==> config.mk <==
export PLATFORM = asap7
export DESIGN_NAME = demux_stream_reg
export DESIGN_NICKNAME = d
export VERILOG_FILES = /design/src/rtl/demux_stream_reg.sv
export SDC_FILE = /design/constraint.sdc
export NUM_CORES = 1
export LEC_CHECK = 0
export ABC_AREA = 1
export BUFFER_PORTS_ARGS = -buffer_cell BUFx2_ASAP7_75t_R
export CAP_MARGIN = 20
export CORE_ASPECT_RATIO = 1.25
export CORE_MARGIN = 1
export CORE_UTILIZATION = 44
export CORNER = TC
export DETAILED_ROUTE_END_ITERATION = 6
export GPL_TIMING_DRIVEN = 0
export PLACE_DENSITY = 0.77
export SLEW_MARGIN = 20
export SYNTH_ARGS = -nofsm -noshare
export SYNTH_HDL_FRONTEND = slang
export SYNTH_SLANG_ARGS = --single-unit
==> constraint.sdc <==
# times in ps, capacitances in fF
create_clock -name clk -period 270 [get_ports clk]
set_clock_uncertainty 20 [all_clocks]
set_input_delay 40.5 -clock clk [delete_from_list [all_inputs] [get_ports clk]]
set_output_delay 40.5 -clock clk [all_outputs]
set_load 2 [all_outputs]
==> src/rtl/demux_stream_reg.sv <==
// demux_stream_reg: registered 1-to-NUM_OUT valid/ready stream demultiplexer.
// The selected channel gets a one-hot valid. Beats with an out-of-range select are dropped and counted.
//
// Ports:
//   clk, rst         rising-edge clock, async active-high reset
//   in_valid/ready   input handshake
//   in_sel, in_data  destination channel and payload of the input beat
//   out_valid        one-hot (or zero) per-channel valid
//   out_ready        per-channel consumer ready
//   out_data         payload, shared by all channels
//   out_sel          index of the channel holding the register
//   drop_pulse       1-cycle pulse when an illegal-select beat is consumed
//   drop_cnt         saturating count of dropped beats
//   drop_clr         synchronous clear of drop_cnt
module demux_stream_reg #(
  parameter int DATA_W  = 8,
  parameter int SEL_W   = 2,
  parameter int NUM_OUT = 4,
  parameter int CNT_W   = 8
) (
  input  logic               clk,
  input  logic               rst,
  input  logic               in_valid,
  output logic               in_ready,
  input  logic [SEL_W-1:0]   in_sel,
  input  logic [DATA_W-1:0]  in_data,
  output logic [NUM_OUT-1:0] out_valid,
  input  logic [NUM_OUT-1:0] out_ready,
  output logic [DATA_W-1:0]  out_data,
  output logic [SEL_W-1:0]   out_sel,
  output logic               drop_pulse,
  output logic [CNT_W-1:0]   drop_cnt,
  input  logic               drop_clr
);

  // One extra bit so NUM_OUT == 2**SEL_W still fits.
  localparam logic [SEL_W:0] NUM_OUT_C = (SEL_W+1)'(NUM_OUT);

  logic [NUM_OUT-1:0] valid_q, valid_d;
  logic [DATA_W-1:0]  data_q, data_d;
  logic [SEL_W-1:0]   sel_q, sel_d;
  logic               drop_q, drop_d;
  logic [CNT_W-1:0]   cnt_q, cnt_d;

  logic [NUM_OUT-1:0] sel_dec;
  logic               full;
  logic               take;
  logic               fire;
  logic               legal;

  // valid_q is one-hot at sel_q, so masking with out_ready
  // picks out_ready[sel_q] without an out-of-range index.
  assign full     = |valid_q;
  assign take     = |(valid_q & out_ready);
  assign in_ready = ~rst & (~full | take);
  assign fire     = in_valid & in_ready;
  assign legal    = ({1'b0, in_sel} < NUM_OUT_C);

  always_comb begin
    sel_dec = '0;
    for (int i = 0; i < NUM_OUT; i++) begin
      sel_dec[i] = (in_sel == SEL_W'(i));
    end
  end

  always_comb begin
    valid_d = valid_q;
    data_d  = data_q;
    sel_d   = sel_q;
    drop_d  = 1'b0;
    cnt_d   = cnt_q;
    if (take) begin
      valid_d = '0;
    end
    if (fire && legal) begin
      valid_d = sel_dec;
      data_d  = in_data;
      sel_d   = in_sel;
    end
    if (fire && !legal) begin
      drop_d = 1'b1;
      if (cnt_q != '1) begin
        cnt_d = cnt_q + CNT_W'(1);
      end
    end
    if (drop_clr) begin
      cnt_d = '0;
    end
  end

  always_ff @(posedge clk or posedge rst) begin
    if (rst) begin
      valid_q <= '0;
      data_q  <= '0;
      sel_q   <= '0;
      drop_q  <= 1'b0;
      cnt_q   <= '0;
    end else begin
      valid_q <= valid_d;
      data_q  <= data_d;
      sel_q   <= sel_d;
      drop_q  <= drop_d;
      cnt_q   <= cnt_d;
    end
  end

  assign out_valid  = valid_q;
  assign out_data   = data_q;
  assign out_sel    = sel_q;
  assign drop_pulse = drop_q;
  assign drop_cnt   = cnt_q;

endmodule

; Yosys cells after proc, flatten, opt, wreduce, memory -nomap -nowiden
; Index checks and enable logic that the tools add are counted.
[classes]
addsub = 0
n_mul = 0
div = 0
n_lt_le_gt_ge = 0
n_eq_ne = 3
shifts = 0
n_mux = 3
bitwise_logic = 6
n_reduce_logical = 4
[ops]
columns = op, count
row1 = 4-bit 2-to-1 mux, 2
row2 = 8-bit 2-to-1 mux, 1
row3 = 4-bit OR reduction, 2
row4 = 4-bit bitwise AND, 1
row5 = "2-bit equality test, second input constant", 2
row6 = 1-bit bitwise AND, 2
row7 = "2-bit by 1-bit equality test with 1-bit output, second input constant", 1
row8 = 2-bit zero test, 1
row9 = 1-bit NOT, 2
row10 = 2-bit nonzero test, 1
row11 = 1-bit bitwise OR, 1
[totals]
register_bits = 22
latch_bits = 0
ram_bits = 0
mem_bits_ro = 0
inputBits = 18
output_inout_bits = 24
wordCells = 20
memories = 0

; Longest topological paths before layout
; Gate-level depths: netlist of the first run.
[logic_depth]
depth_word = 6
depth_mapped = 9
mapped_depth_nobuf = 8

; Least setup slack after synthesis of the first run
; No wires, ideal clock.
[synth_timing]
path_kind = register to register
from = register valid_q[3], in the netlist out_valid[3]
to = register data_q[2], in the netlist out_data[2]
setup_ps = 22.4
arrival_ps = 232.0
required_time_ps = 227.6
setup_slack_ps = -4.4
path_stages_with_launch = 10
path_buffers = 1
synth_period_minus_slack_ps = 274.4
path_cell_list = DFFASRHQNx1 INVx3 NAND2x2 NAND2x1 NOR2x2 AOI21x1 BUFx6f NAND2x2 NAND2x1 NAND2x2
[synth_between]
elab_chain_len = 5
word_cells_on_any_way = 7
cone_classes = bitwise: 5 / reduce/logical: 2
[synth_rtl]
columns = element, line
row1 = "start, declared", 39  ; logic [NUM_OUT-1:0] valid_q, valid_d;
row2 = "start signal, assigned", 99  ; valid_q <= valid_d;
row3 = 4-bit bitwise AND or 4-bit OR reduction (tied branches), "54, 53"
row4 = 4-bit OR reduction or 1-bit NOT (tied branches), "54, 55"
row5 = 1-bit bitwise OR *, 55  ; assign in_ready = ~rst & (~full | take);
row6 = 1-bit bitwise AND *, 55
row7 = net in_ready, 24  ; output logic in_ready,
row8 = 1-bit bitwise AND *, 56  ; assign fire = in_valid & in_ready;
row9 = "end signal, assigned", 100  ; data_q <= data_d;
row10 = "end, declared", 40  ; logic [DATA_W-1:0] data_q, data_d;
; The timed path passes the listed nets; every way through them passes the cells marked *.
; A chain may end at the register's enable or synchronous reset.

; Final worst setup path of the first run
[layout_timing]
from = register valid_q[0], in the netlist out_valid[0]
to = output port in_ready
[layout_between]
elab_chain_len = 4
word_cells_on_any_way = 6
cone_classes = bitwise: 4 / reduce/logical: 2
[layout_rtl]
columns = element, line
row1 = 4-bit bitwise AND or 4-bit OR reduction (tied branches), "54, 53"
row2 = 4-bit OR reduction or 1-bit NOT (tied branches), "54, 55"
row3 = 1-bit bitwise OR *, 55
row4 = 1-bit bitwise AND *, 55
row5 = "end, declared", 24
; Mark *: on every way between the ends. The rest lies on a longest branch, timed or not.

==> metrics.md, run 1 <==
| Metric | Value |
|---|---|
| Cell type contributing the most total cell area after synthesis | `DFFASRHQNx1_ASAP7_75t_R` |
| Critical path data arrival time | `214 ps` |
| Seq/Total Area, Yosys | `39.9%` |
| Number of distinct standard cells referenced by the synthesized netlist | `18` |
| 1st-pass router iterations | `2` |
| Register-to-register setup slack | `-3 ps` |
| Area used by sequential logic in the layout | `5.31 µm²` |
| Area growth, synth to finish | `60.2%` |
| Rel. slew slack | `59.3%` |
| RSZ-0062 raised after global routing | `yes` |
| Core Region | `28.9 µm²` |
| Syn Std Cell Area | `13.3 µm²` |
| Startpoint-to-endpoint class of the critical path | `reg2out` |
| Number of storage elements in the synthesis netlist | `14` |
| Net switching power | `0.228 mW` |
| Number of design-rule violations left by the first detailed-router iteration | `11` |
| Top layer reached by signal wires | `M5` |
| Sw frac | `45.2%` |
| Area of the multi-input gates | `7.48 µm²` |
| Wire length of the first global-routing pass | `455 µm` |
| Number of buffers inserted during clock tree synthesis | `3` |
| Origin of the worst setup path | `out_valid[0]$_DFFE_PP0P_` |
| Avg Synthesized Cell Area | `0.128 µm²` |
| Post-detailed-routing wire length | `274 µm` |
| I/O pin total | `42` |
| Wire length on M4 | `23 µm` |
| RD Place Congestion | `0.496` |
| Vias/cell | `4.64` |
| Part of the total power dissipated in combinational logic | `68.0%` |
| Final antenna-violating net count | `0` |
| Status | `finished, violations left` |
| Final Hold Violating Endpoints | `0` |
| Proportion of power drawn by the clock network | `8.8%` |
| Launch point of the worst reg-to-reg path | `out_valid[1]$_DFFE_PP0P_` |
| Remaining DRCs | `0` |
| Total track usage | `6.31%` |
| Highest attainable clock frequency | `3.65 GHz` |
| Cell Pwr Density | `23,700 nW/µm²` |
| Utilization of the core after routing | `73.8%` |
| Final Cycle Share | `102%` |
| Depth of the worst register-to-register path | `8` |
| Data required time at the worst endpoint | `210 ps` |
| Horizontal die dimension | `6.92 µm` |
| Bufs on Longest Clock Path | `2` |
| Vertical die dimension | `8.15 µm` |
| Proportion of layout cells with a drive suffix above 1 | `51.4%` |
| Number of core rows | `22` |
| Latest clock arrival within the worst-skew pair | `43 ps` |
| Endpoint of the most critical register-to-register path | `out_data[6]$_DFFE_PP0P_` |
| Vias in the first global route | `1,059` |
| Area share of the leading cell type in the synthesized netlist | `39.9%` |
| Post-Synthesis Cells | `104` |
| Largest net degree at the start of global routing | `16` |
| Net count, final | `200` |
| Synth area leaders | `DFFASRHQNx1_ASAP7_75t_R, NAND2x1_ASAP7_75t_R, BUFx2_ASAP7_75t_R` |
| Root Driver | `BUFx2_ASAP7_75t_R` |
| Violated checks | `negative setup slack` |
| Maximum vdd ir drop | `0.0104 V` |
| Wire length per cell after detailed routing | `1.22 µm` |
| Clock-pin slew of the registers on the worst-case setup and hold paths | `27 ps` |
| Total congestion overflow | `0` |
| Register share of total power | `23.1%` |
| Overall via count from detail_route | `1,044` |
| Worst setup SP type | `flop` |
| Wire length on M3 | `152 µm` |
| Ant. Diodes | `0` |
| End point of the critical path | `in_ready` |
| Clk sinks | `14` |
| Final setup slack of the worst path | `-4.24 ps` |
| Setup Total Neg Slack | `-7.42 ps` |
| Max-slew violation count | `0` |
| Cell leakage power | `16.3 nW` |
| Fill cell instance count of the final layout | `152` |
| Worst Path Max Fanout | `2` |
| M2 layer wirelength in the final routing | `82 µm` |
| Minimum clock period after layout | `274 ps` |
| Worst Hold Path Cells | `3` |
| HPWL reported at the end of detailed placement | `198 µm` |
| Final-report setup violation count | `2` |
| TritonCTS clock tree | `built` |
| Int Pwr | `0.276 mW` |
| Number of buffer cells added on primary ports | `30` |
| Full die area | `56.3 µm²` |
| Kind of end point of the critical path | `output pin` |
| Tightest Pin Transition | `130 ps` |
| H-tree levels | `1` |
| Max capacitance violation total | `0` |
| Synth warnings | `1` |
| Worst hold path type | `in2reg` |
| Initial standard-cell utilization of the core | `46.1%` |
[through the flow]
stage	setup slack [ps]	hold slack [ps]	instances	total power [mW]	cell area, µm²
4_1_cts	-14.6	1.67	225	0.493	20.4
6_report	-4.24	2.17	225	0.505	21.3
3_3_place_gp	-12.9	44.7	199	0.378	17.8
5_1_grt	-12.8	0.789	225	0.525	21.3
3_5_place_dp	-20.0	44.9	199	0.382	17.8
2_1_floorplan	-3.39	26.7	125	0.323	14.3
[sequential cells by signal, indices dropped and copies added, names as in the netlist]
name and count:
out_valid 4, out_data 8, out_sel 2
[cells by family (layout without fill, tap and decap cells)]
group           Yosys count  after routing  synth area share, %
flops                    14             14                 39.9
buf+inv                  28             83                 13.0
other cells               2             23                0.658
simple gates             51             52                 38.0
compound gates            9              9                 8.33
[timing repair]
action | in CTS | in global routing
endpoints found under the hold margin | 8 | 0
setup buffers | 13 | 1
resized for setup | 9 | 12
setup endpoints to repair | 11 | 15
hold buffers | 8 | 0
cloned | 1 | 0
pin swaps | 14 | 18
[critical path: stages (launching register included)]
cell and delay [ps]:
DFFASRHQNx1_ASAP7_75t_R 70, BUFx3_ASAP7_75t_R 25, AND3x1_ASAP7_75t_R 26, NAND2x1_ASAP7_75t_R 11, AOI21x1_ASAP7_75t_R 18, BUFx6f_ASAP7_75t_R 21
[worst min path at each step]
stage	startpoint	endpoint	slack (ps)
2_1_floorplan	in_data[0]	out_data[0]$_DFFE_PP0P_	27
3_3_place_gp	in_data[1]	out_data[1]$_DFFE_PP0P_	45
3_5_place_dp	in_data[5]	out_data[5]$_DFFE_PP0P_	45
4_1_cts	in_sel[1]	out_sel[1]$_DFFE_PP0P_	2
5_1_grt	in_sel[1]	out_sel[1]$_DFFE_PP0P_	0.8
6_report	in_sel[1]	out_sel[1]$_DFFE_PP0P_	2
[routing by layer]
metal | vias up | track usage, %
M7 | - | 0
M6 | 0 | 0
M5 | 0 | 3.12
M4 | 22 | 2.39
M3 | 59 | 14.1
M2 | 536 | 10.9
M1 | 427 | -
[cells in the final DEF, fill, tap and decap left out, types with 2 or more instances in the layout]
master	instances
AND2x2_ASAP7_75t_R	2
AOI22x1_ASAP7_75t_R	2
BUFx2_ASAP7_75t_R	50
BUFx3_ASAP7_75t_R	11
BUFx6f_ASAP7_75t_R	4
DFFASRHQNx1_ASAP7_75t_R	14
INVx1_ASAP7_75t_R	13
INVx3_ASAP7_75t_R	4
NAND2x1_ASAP7_75t_R	25
NAND2x2_ASAP7_75t_R	15
NAND3x2_ASAP7_75t_R	4
NOR2x1_ASAP7_75t_R	2
NOR2x2_ASAP7_75t_R	2
OAI21x1_ASAP7_75t_R	6
TIEHIx1_ASAP7_75t_R	14
TIELOx1_ASAP7_75t_R	9
[synth_stat cells]
library cell	n
DFFASRHQNx1_ASAP7_75t_R	14
NAND3x1_ASAP7_75t_R	4
NOR2x1_ASAP7_75t_R	3
NOR2x2_ASAP7_75t_R	1
AND4x1_ASAP7_75t_R	1
AOI22x1_ASAP7_75t_R	2
INVx1_ASAP7_75t_R	13
TIELOx1_ASAP7_75t_R	1
OAI21x1_ASAP7_75t_R	6
TIEHIx1_ASAP7_75t_R	1
AND2x2_ASAP7_75t_R	2
BUFx6f_ASAP7_75t_R	1
NAND2x1_ASAP7_75t_R	35
AND3x1_ASAP7_75t_R	1
INVx3_ASAP7_75t_R	4
NAND2x2_ASAP7_75t_R	4
BUFx2_ASAP7_75t_R	10
AOI21x1_ASAP7_75t_R	1
[power by group through the flow]
stage / registers [mW] / logic, mW / clock network (mW)
floorplan: 0.124 / 0.200 / 0
global placement: 0.126 / 0.252 / 0
detailed placement: 0.127 / 0.255 / 0
CTS: 0.117 / 0.331 / 0.0446
global route: 0.118 / 0.361 / 0.0460
finish: 0.117 / 0.343 / 0.0445
[cell type report]
cell class | instances | share of cell area, %
clock buffer | 4 | 1.85
tie | 23 | 4.72
timing repair buffer | 52 | 19.9
sequential | 14 | 24.9
multi-input combinational | 61 | 35.1
inverter | 17 | 4.04
tap | 44 | 6.02
buffer | 10 | 3.42
(Power assumes the default switching activity.)
==> inputs of run 2 (changes only) <==
--- a/config.mk
+++ b/config.mk
@@ -8,7 +8,6 @@
 export ABC_AREA = 1
 export BUFFER_PORTS_ARGS = -buffer_cell BUFx2_ASAP7_75t_R
 export CAP_MARGIN = 20
-export CORE_ASPECT_RATIO = 1.25
 export CORE_MARGIN = 1
 export CORE_UTILIZATION = 44
 export CORNER = TC
==> run 2 against run 1 <==
Against the previous run:
- the run still ends with negative setup slack unresolved
- cell area down 5.1%
- first-iteration DRC count down 45%
- sequential share of layout area up 1.3 points
- die area down 0.22%
- flip-flop and latch count unchanged
- via count down 0.86%
- routed wire length down 1.1%
- hold slack better by 0.51 ps
- critical endpoint is now out_data[3]$_DFFE_PP0P_
- largest power group unchanged
==> metrics.md, run 2 (synthesis results as in run 1) <==
| Metric | Value |
|---|---|
| Full die area | `56.2 µm²` |
| Rel. slew slack | `60.0%` |
| Cell leakage power | `15.2 nW` |
| Total track usage | `6.31%` |
| Ant. Diodes | `0` |
| Highest attainable clock frequency | `3.62 GHz` |
| Net count, final | `200` |
| Max FFs per register | `8` |
| Tightest Pin Transition | `128 ps` |
| Kind of end point of the critical path | `flop` |
| Most frequent cells in the layout | `BUFx2_ASAP7_75t_R, NAND2x1_ASAP7_75t_R, DFFASRHQNx1_ASAP7_75t_R, TIEHIx1_ASAP7_75t_R, INVx1_ASAP7_75t_R` |
| Worst hold path type | `in2reg` |
| Critical path data arrival time | `282 ps` |
| Final-report setup violation count | `6` |
| Launch point of the worst reg-to-reg path | `out_valid[2]$_DFFE_PP0P_` |
| Number of buffers inserted during clock tree synthesis | `3` |
| Total congestion overflow | `0` |
| Largest net degree at the start of global routing | `16` |
| Vias in the first global route | `1,106` |
| Cell Pwr Density | `24,000 nW/µm²` |
| Setup Total Neg Slack | `-20.1 ps` |
| Wire length of the first global-routing pass | `460 µm` |
| Placed instance count | `195` |
| End point of the critical path | `out_data[3]$_DFFE_PP0P_` |
| Number of non-filler instances in the completed layout | `221` |
| Vertical die dimension | `7.50 µm` |
| H-tree levels | `1` |
| Clock-pin slew of the registers on the worst-case setup and hold paths | `26 ps` |
| Status | `finished, violations left` |
| Number of core rows | `20` |
| Core Region | `29.5 µm²` |
| Vias/cell | `4.68` |
| Final antenna-violating net count | `0` |
| Origin of the worst setup path | `out_valid[2]$_DFFE_PP0P_` |
| TritonCTS clock tree | `built` |
| 1st-pass router iterations | `2` |
| Violated checks | `negative setup slack` |
| Initial standard-cell utilization of the core | `45.1%` |
| Proportion of layout cells with a drive suffix above 1 | `45.9%` |
| Maximum vdd ir drop | `0.0143 V` |
| Startpoint of the lowest-slack hold path | `in_sel[0]` |
| Number of design-rule violations left by the first detailed-router iteration | `6` |
| Remaining DRCs | `0` |
| Register-to-register setup slack | `-6 ps` |
| RSZ-0062 raised after global routing | `yes` |
| Commonest non-fill, non-tap cell in the layout | `BUFx2_ASAP7_75t_R` |
| Number of buffer cells added on primary ports | `30` |
| Final Cycle Share | `102%` |
| Depth of the worst register-to-register path | `7` |
| Overall via count from detail_route | `1,035` |
| HPWL reported at the end of detailed placement | `203 µm` |
| Bufs on Longest Clock Path | `2` |
| Max capacitance violation total | `0` |
| Horizontal die dimension | `7.50 µm` |
| RD Place Congestion | `0.491` |
| Final Hold Violating Endpoints | `0` |
| Worst setup SP type | `flop` |
| Worst Path Max Fanout | `5` |
| Wire length per cell after detailed routing | `1.23 µm` |
| Max-slew violation count | `0` |
| I/O pin total | `42` |
| Endpoint of the most critical register-to-register path | `out_data[3]$_DFFE_PP0P_` |
| Startpoint-to-endpoint class of the critical path | `reg2reg` |
| Post-detailed-routing wire length | `271 µm` |
| Minimum clock period after layout | `276 ps` |
| Clk sinks | `14` |
| Latest clock arrival within the worst-skew pair | `43 ps` |
| Root Driver | `BUFx2_ASAP7_75t_R` |
| Final setup slack of the worst path | `-6.40 ps` |
| Data required time at the worst endpoint | `275 ps` |
| Area growth, synth to finish | `52.1%` |
-- run 2: timing repair --
action / 4_1_cts / 5_1_grt
pin swaps: 15 / 16
hold buffers: 8 / 0
resized for setup: 8 / 1
setup buffers: 12 / 1
endpoints found under the hold margin: 8 / 0
setup endpoints to repair: 11 / 15
cloned: 2 / 0
-- run 2: worst min path at each step --
| stage | end | slack (ps) | cells past startpoint |
|---|---|---|---|
| finish | out_sel[0]$_DFFE_PP0P_ | 3 | 3 |
| global route | out_sel[1]$_DFFE_PP0P_ | 1 | 3 |
| CTS | out_sel[1]$_DFFE_PP0P_ | 1 | 3 |
| detailed placement | out_data[1]$_DFFE_PP0P_ | 46 | 3 |
| global placement | out_data[0]$_DFFE_PP0P_ | 45 | 3 |
| floorplan | out_data[0]$_DFFE_PP0P_ | 27 | 2 |
-- run 2: metrics by stage --
step | hold slack [ps] | setup slack (ps) | cell area [µm²] | total power [mW] | utilization [%]
floorplan | 26.7 | -3.39 | 14.3 | 0.323 | -
global placement | 44.8 | -13.1 | 17.7 | 0.378 | 60.0
detailed placement | 45.6 | -15.8 | 17.7 | 0.382 | 60.0
CTS | 1.24 | -14.0 | 20.2 | 0.491 | 68.7
global route | 1.40 | -12.8 | 20.2 | 0.504 | 68.7
finish | 2.68 | -6.40 | 20.2 | 0.485 | 68.7
-- run 2: where the power goes --
group,switching [mW],leakage [nW],total [mW],internal (mW)
logic,0.182,12.5,0.323,0.142
registers,0.0156,2.30,0.117,0.102
clock network,0.0203,0.443,0.0440,0.0238
-- run 2: worst max-delay path, cell delays in order (launching register included) --
cell and delay [ps]:
DFFASRHQNx1_ASAP7_75t_R 70, BUFx3_ASAP7_75t_R 25, BUFx3_ASAP7_75t_R 18, AND4x1_ASAP7_75t_R 32
OAI21x1_ASAP7_75t_R 25, NOR2x2_ASAP7_75t_R 36, NAND2x1_ASAP7_75t_R 16, NAND2x1_ASAP7_75t_R 15
-- run 2: area by class of cell --
type	instances	area, µm²
plain buffers	10	0.729
clock buffers	4	0.394
fillers	167	9.23
inverters	17	0.860
multi-input cells	62	6.75
flip-flops and latches	14	5.31
well taps	40	1.17
tie cells	23	1.01
repair buffers	51	4.01
-- run 2: layer usage --
| metal | global-route usage, % | routed length (µm) | up-vias |
|---|---|---|---|
| M2 | 11.4 | 87 | 518 |
| M3 | 13.1 | 136 | 61 |
| M6 | 0 | 0 | 0 |
| M7 | 0 | 0 | - |
| M1 | - | - | 432 |
| M5 | 3.19 | 17 | 0 |
| M4 | 3.26 | 30 | 24 |
==> inputs of run 3 (changes only) <==
--- a/config.mk
+++ b/config.mk
@@ -9,11 +9,11 @@
 export BUFFER_PORTS_ARGS = -buffer_cell BUFx2_ASAP7_75t_R
 export CAP_MARGIN = 20
 export CORE_MARGIN = 1
-export CORE_UTILIZATION = 44
+export CORE_UTILIZATION = 23
 export CORNER = TC
 export DETAILED_ROUTE_END_ITERATION = 6
 export GPL_TIMING_DRIVEN = 0
-export PLACE_DENSITY = 0.77
+export RECOVER_POWER = 100
 export SLEW_MARGIN = 20
 export SYNTH_ARGS = -nofsm -noshare
 export SYNTH_HDL_FRONTEND = slang
==> run 3 against run 2 <==
Against the previous run:
- the run still ends with negative setup slack unresolved
- critical path type unchanged
- utilization down 31 points
- clock power down 32%
- final cell count increased by 6.3%
- fmax rose by 1.3%
- register-to-register slack improved by 4 ps
==> metrics.md, run 3 (synthesis results as in run 1) <==
| Metric | Value |
|---|---|
| Critical-path cell with the highest stage delay | `DFFASRHQNx1_ASAP7_75t_R` |
| H-tree levels | `1` |
| Max FFs per register | `8` |
| Number of buffer cells added on primary ports | `30` |
| Tightest Pin Transition | `134 ps` |
| Initial standard-cell utilization of the core | `24.1%` |
| Max capacitance violation total | `0` |
| Full die area | `92.2 µm²` |
| Wire length on M4 | `23 µm` |
| Buffers & Inverters on Critical Path | `3` |
| Clk sinks | `14` |
| Core Region | `55.1 µm²` |
| Minimum clock period after layout | `273 ps` |
| Overall via count from detail_route | `1,012` |
| Final design area excluding fillers | `20.8 µm²` |
| Final Cycle Share | `101%` |
| Vertical die dimension | `9.60 µm` |
| Number of buffers inserted during clock tree synthesis | `3` |
| Total track usage | `3.87%` |
| M2 layer wirelength in the final routing | `95 µm` |
| Largest net degree at the start of global routing | `16` |
| Clock-pin slew of the registers on the worst-case setup and hold paths | `25 ps` |
| Wire length per cell after detailed routing | `1.13 µm` |
| Worst path max stage delay | `70 ps` |
| Wire length on M3 | `114 µm` |
| Startpoint-to-endpoint class of the critical path | `reg2reg` |
| Worst setup SP type | `flop` |
| Max-slew violation count | `0` |
| Worst hold slack across all endpoints | `1.72 ps` |
| Rel. slew slack | `58.1%` |
| HPWL reported at the end of detailed placement | `200 µm` |
| Crit-path cells | `BUFx3 > BUFx3 > AND4x1 > OAI21x1 > NOR2x2 > BUFx6f > NAND2x2 > NAND2x1` |
| TritonCTS clock tree | `built` |
| Final-report setup violation count | `7` |
| Kind of end point of the critical path | `flop` |
| Instance area after placement | `18.1 µm²` |
| Critical path data arrival time | `277 ps` |
| Fill cell instance count of the final layout | `310` |
| Area growth, synth to finish | `56.6%` |
| Vias in the first global route | `1,107` |
| RSZ-0062 raised after global routing | `yes` |
| Cell leakage power | `15.7 nW` |
| Horizontal die dimension | `9.60 µm` |
| Ant. Diodes | `0` |
| Number of design-rule violations left by the first detailed-router iteration | `3` |
| Post-detailed-routing wire length | `265 µm` |
| Highest attainable clock frequency | `3.67 GHz` |
| Proportion of layout cells with a drive suffix above 1 | `48.1%` |
| Remaining DRCs | `0` |
| Cell Pwr Density | `22,800 nW/µm²` |
| Number of core rows | `27` |
| Violated checks | `negative setup slack` |
| Net count, final | `201` |
| Maximum vdd ir drop | `0.00308 V` |
| RD Place Congestion | `0.505` |
| Data required time at the worst endpoint | `274 ps` |
| Crit path top cell by count | `BUFx3_ASAP7_75t_R` |
| Bufs on Longest Clock Path | `2` |
| Latest clock arrival within the worst-skew pair | `41 ps` |
| 1st-pass router iterations | `3` |
| Wire length of the first global-routing pass | `440 µm` |
| Cell family with most CP delay | `simple AND/OR/NAND/NOR gates` |
| Status | `finished, violations left` |
| Top layer reached by signal wires | `M5` |
| Final Hold Violating Endpoints | `0` |
| Commonest non-fill, non-tap cell in the layout | `BUFx2_ASAP7_75t_R` |
| I/O pin total | `42` |
| Total congestion overflow | `0` |
| Vias/cell | `4.31` |
| Worst Path Max Fanout | `4` |
| Root Driver | `BUFx2_ASAP7_75t_R` |
| Most frequent cells in the layout | `BUFx2_ASAP7_75t_R, NAND2x1_ASAP7_75t_R, DFFASRHQNx1_ASAP7_75t_R, TIEHIx1_ASAP7_75t_R` |
| Worst hold path type | `in2reg` |
| Final antenna-violating net count | `0` |
| Final setup slack of the worst path | `-2.85 ps` |
## run 3: changes by cell type in the layout (fill, tap and decap cells not counted)
cell | previous run | this run
BUFx6f_ASAP7_75t_R | 1 | 4
NAND2x1_ASAP7_75t_R | 31 | 27
BUFx2_ASAP7_75t_R | 50 | 53
NAND2x2_ASAP7_75t_R | 9 | 13
BUFx3_ASAP7_75t_R | 12 | 9
BUFx8_ASAP7_75t_R | 1 | 0
NOR2x2_ASAP7_75t_R | 3 | 2
BUFx4f_ASAP7_75t_R | 1 | 0
## run 3: per-layer routing
metal	up-vias	global-route usage (%)
M3	51	6.98
M5	0	3.19
M4	27	1.41
M6	0	0
M1	432	-
M2	502	7.63
M7	-	0
## run 3: repair_timing
action | 4_1_cts | 5_1_grt
endpoints found under the setup margin | 11 | 15
pin swaps | 13 | 2
gates cloned | 1 | 0
gates resized for setup | 7 | 6
endpoints found under the hold margin | 8 | 0
setup buffers | 15 | 0
hold buffers | 8 | 0
## run 3: path summary, 6_finish.rpt
check / from / to / slack [ps] / depth (start not counted)
min reg2reg: out_sel[0]$_DFFE_PP0P_ / out_sel[0]$_DFFE_PP0P_ / 48 / 3
max reg2reg: out_valid[0]$_DFFE_PP0P_ / out_data[3]$_DFFE_PP0P_ / -3 / 8
max in group asynchronous: rst / out_data[1]$_DFFE_PP0P_ / 192 / 2
max: out_valid[0]$_DFFE_PP0P_ / out_data[3]$_DFFE_PP0P_ / -3 / 8
min in group asynchronous: rst / out_valid[1]$_DFFE_PP0P_ / 8 / 2
min: in_sel[1] / out_sel[1]$_DFFE_PP0P_ / 2 / 3
## run 3: area by class of cell
cell class / instances / area (µm²) / share of cell area [%]
multi-input cells: 61 / 6.84 / 32.8
flip-flops and latches: 14 / 5.31 / 25.5
repair buffers: 53 / 4.29 / 20.6
well taps: 54 / 1.57 / 7.56
tie cells: 23 / 1.01 / 4.83
inverters: 17 / 0.860 / 4.13
plain buffers: 10 / 0.729 / 3.50
clock buffers: 3 / 0.219 / 1.05
## run 3: worst reg2reg max path, stage delays in order, from the launching register on
cell and delay [ps]:
DFFASRHQNx1_ASAP7_75t_R 70, BUFx3_ASAP7_75t_R 25, BUFx3_ASAP7_75t_R 18, AND4x1_ASAP7_75t_R 32
OAI21x1_ASAP7_75t_R 18, NOR2x2_ASAP7_75t_R 25, BUFx6f_ASAP7_75t_R 26, NAND2x2_ASAP7_75t_R 11
NAND2x1_ASAP7_75t_R 10
## run 3: where the power goes
group	total [mW]	leakage, nW	switching, mW	internal [mW]
sequential	0.117	2.30	0.0149	0.102
combinational	0.329	13.2	0.181	0.148
clock	0.0301	0.205	0.0185	0.0115
total	0.475	15.7	0.214	0.261
## run 3: metrics by stage
step / power [mW] / worst slack [ps] / util, % / cells / setup TNS, ps
after floorplan: 0.323 / -3.39 / - / 125 / -23.6
after global placement: 0.382 / -21.5 / 32.8 / 209 / -153
after detailed placement: 0.382 / -22.6 / 32.8 / 209 / -156
after CTS: 0.483 / -13.2 / 37.6 / 236 / -43.9
after global routing: 0.499 / -12.4 / 37.8 / 235 / -96.7
final: 0.475 / -2.85 / 37.8 / 235 / -15.2
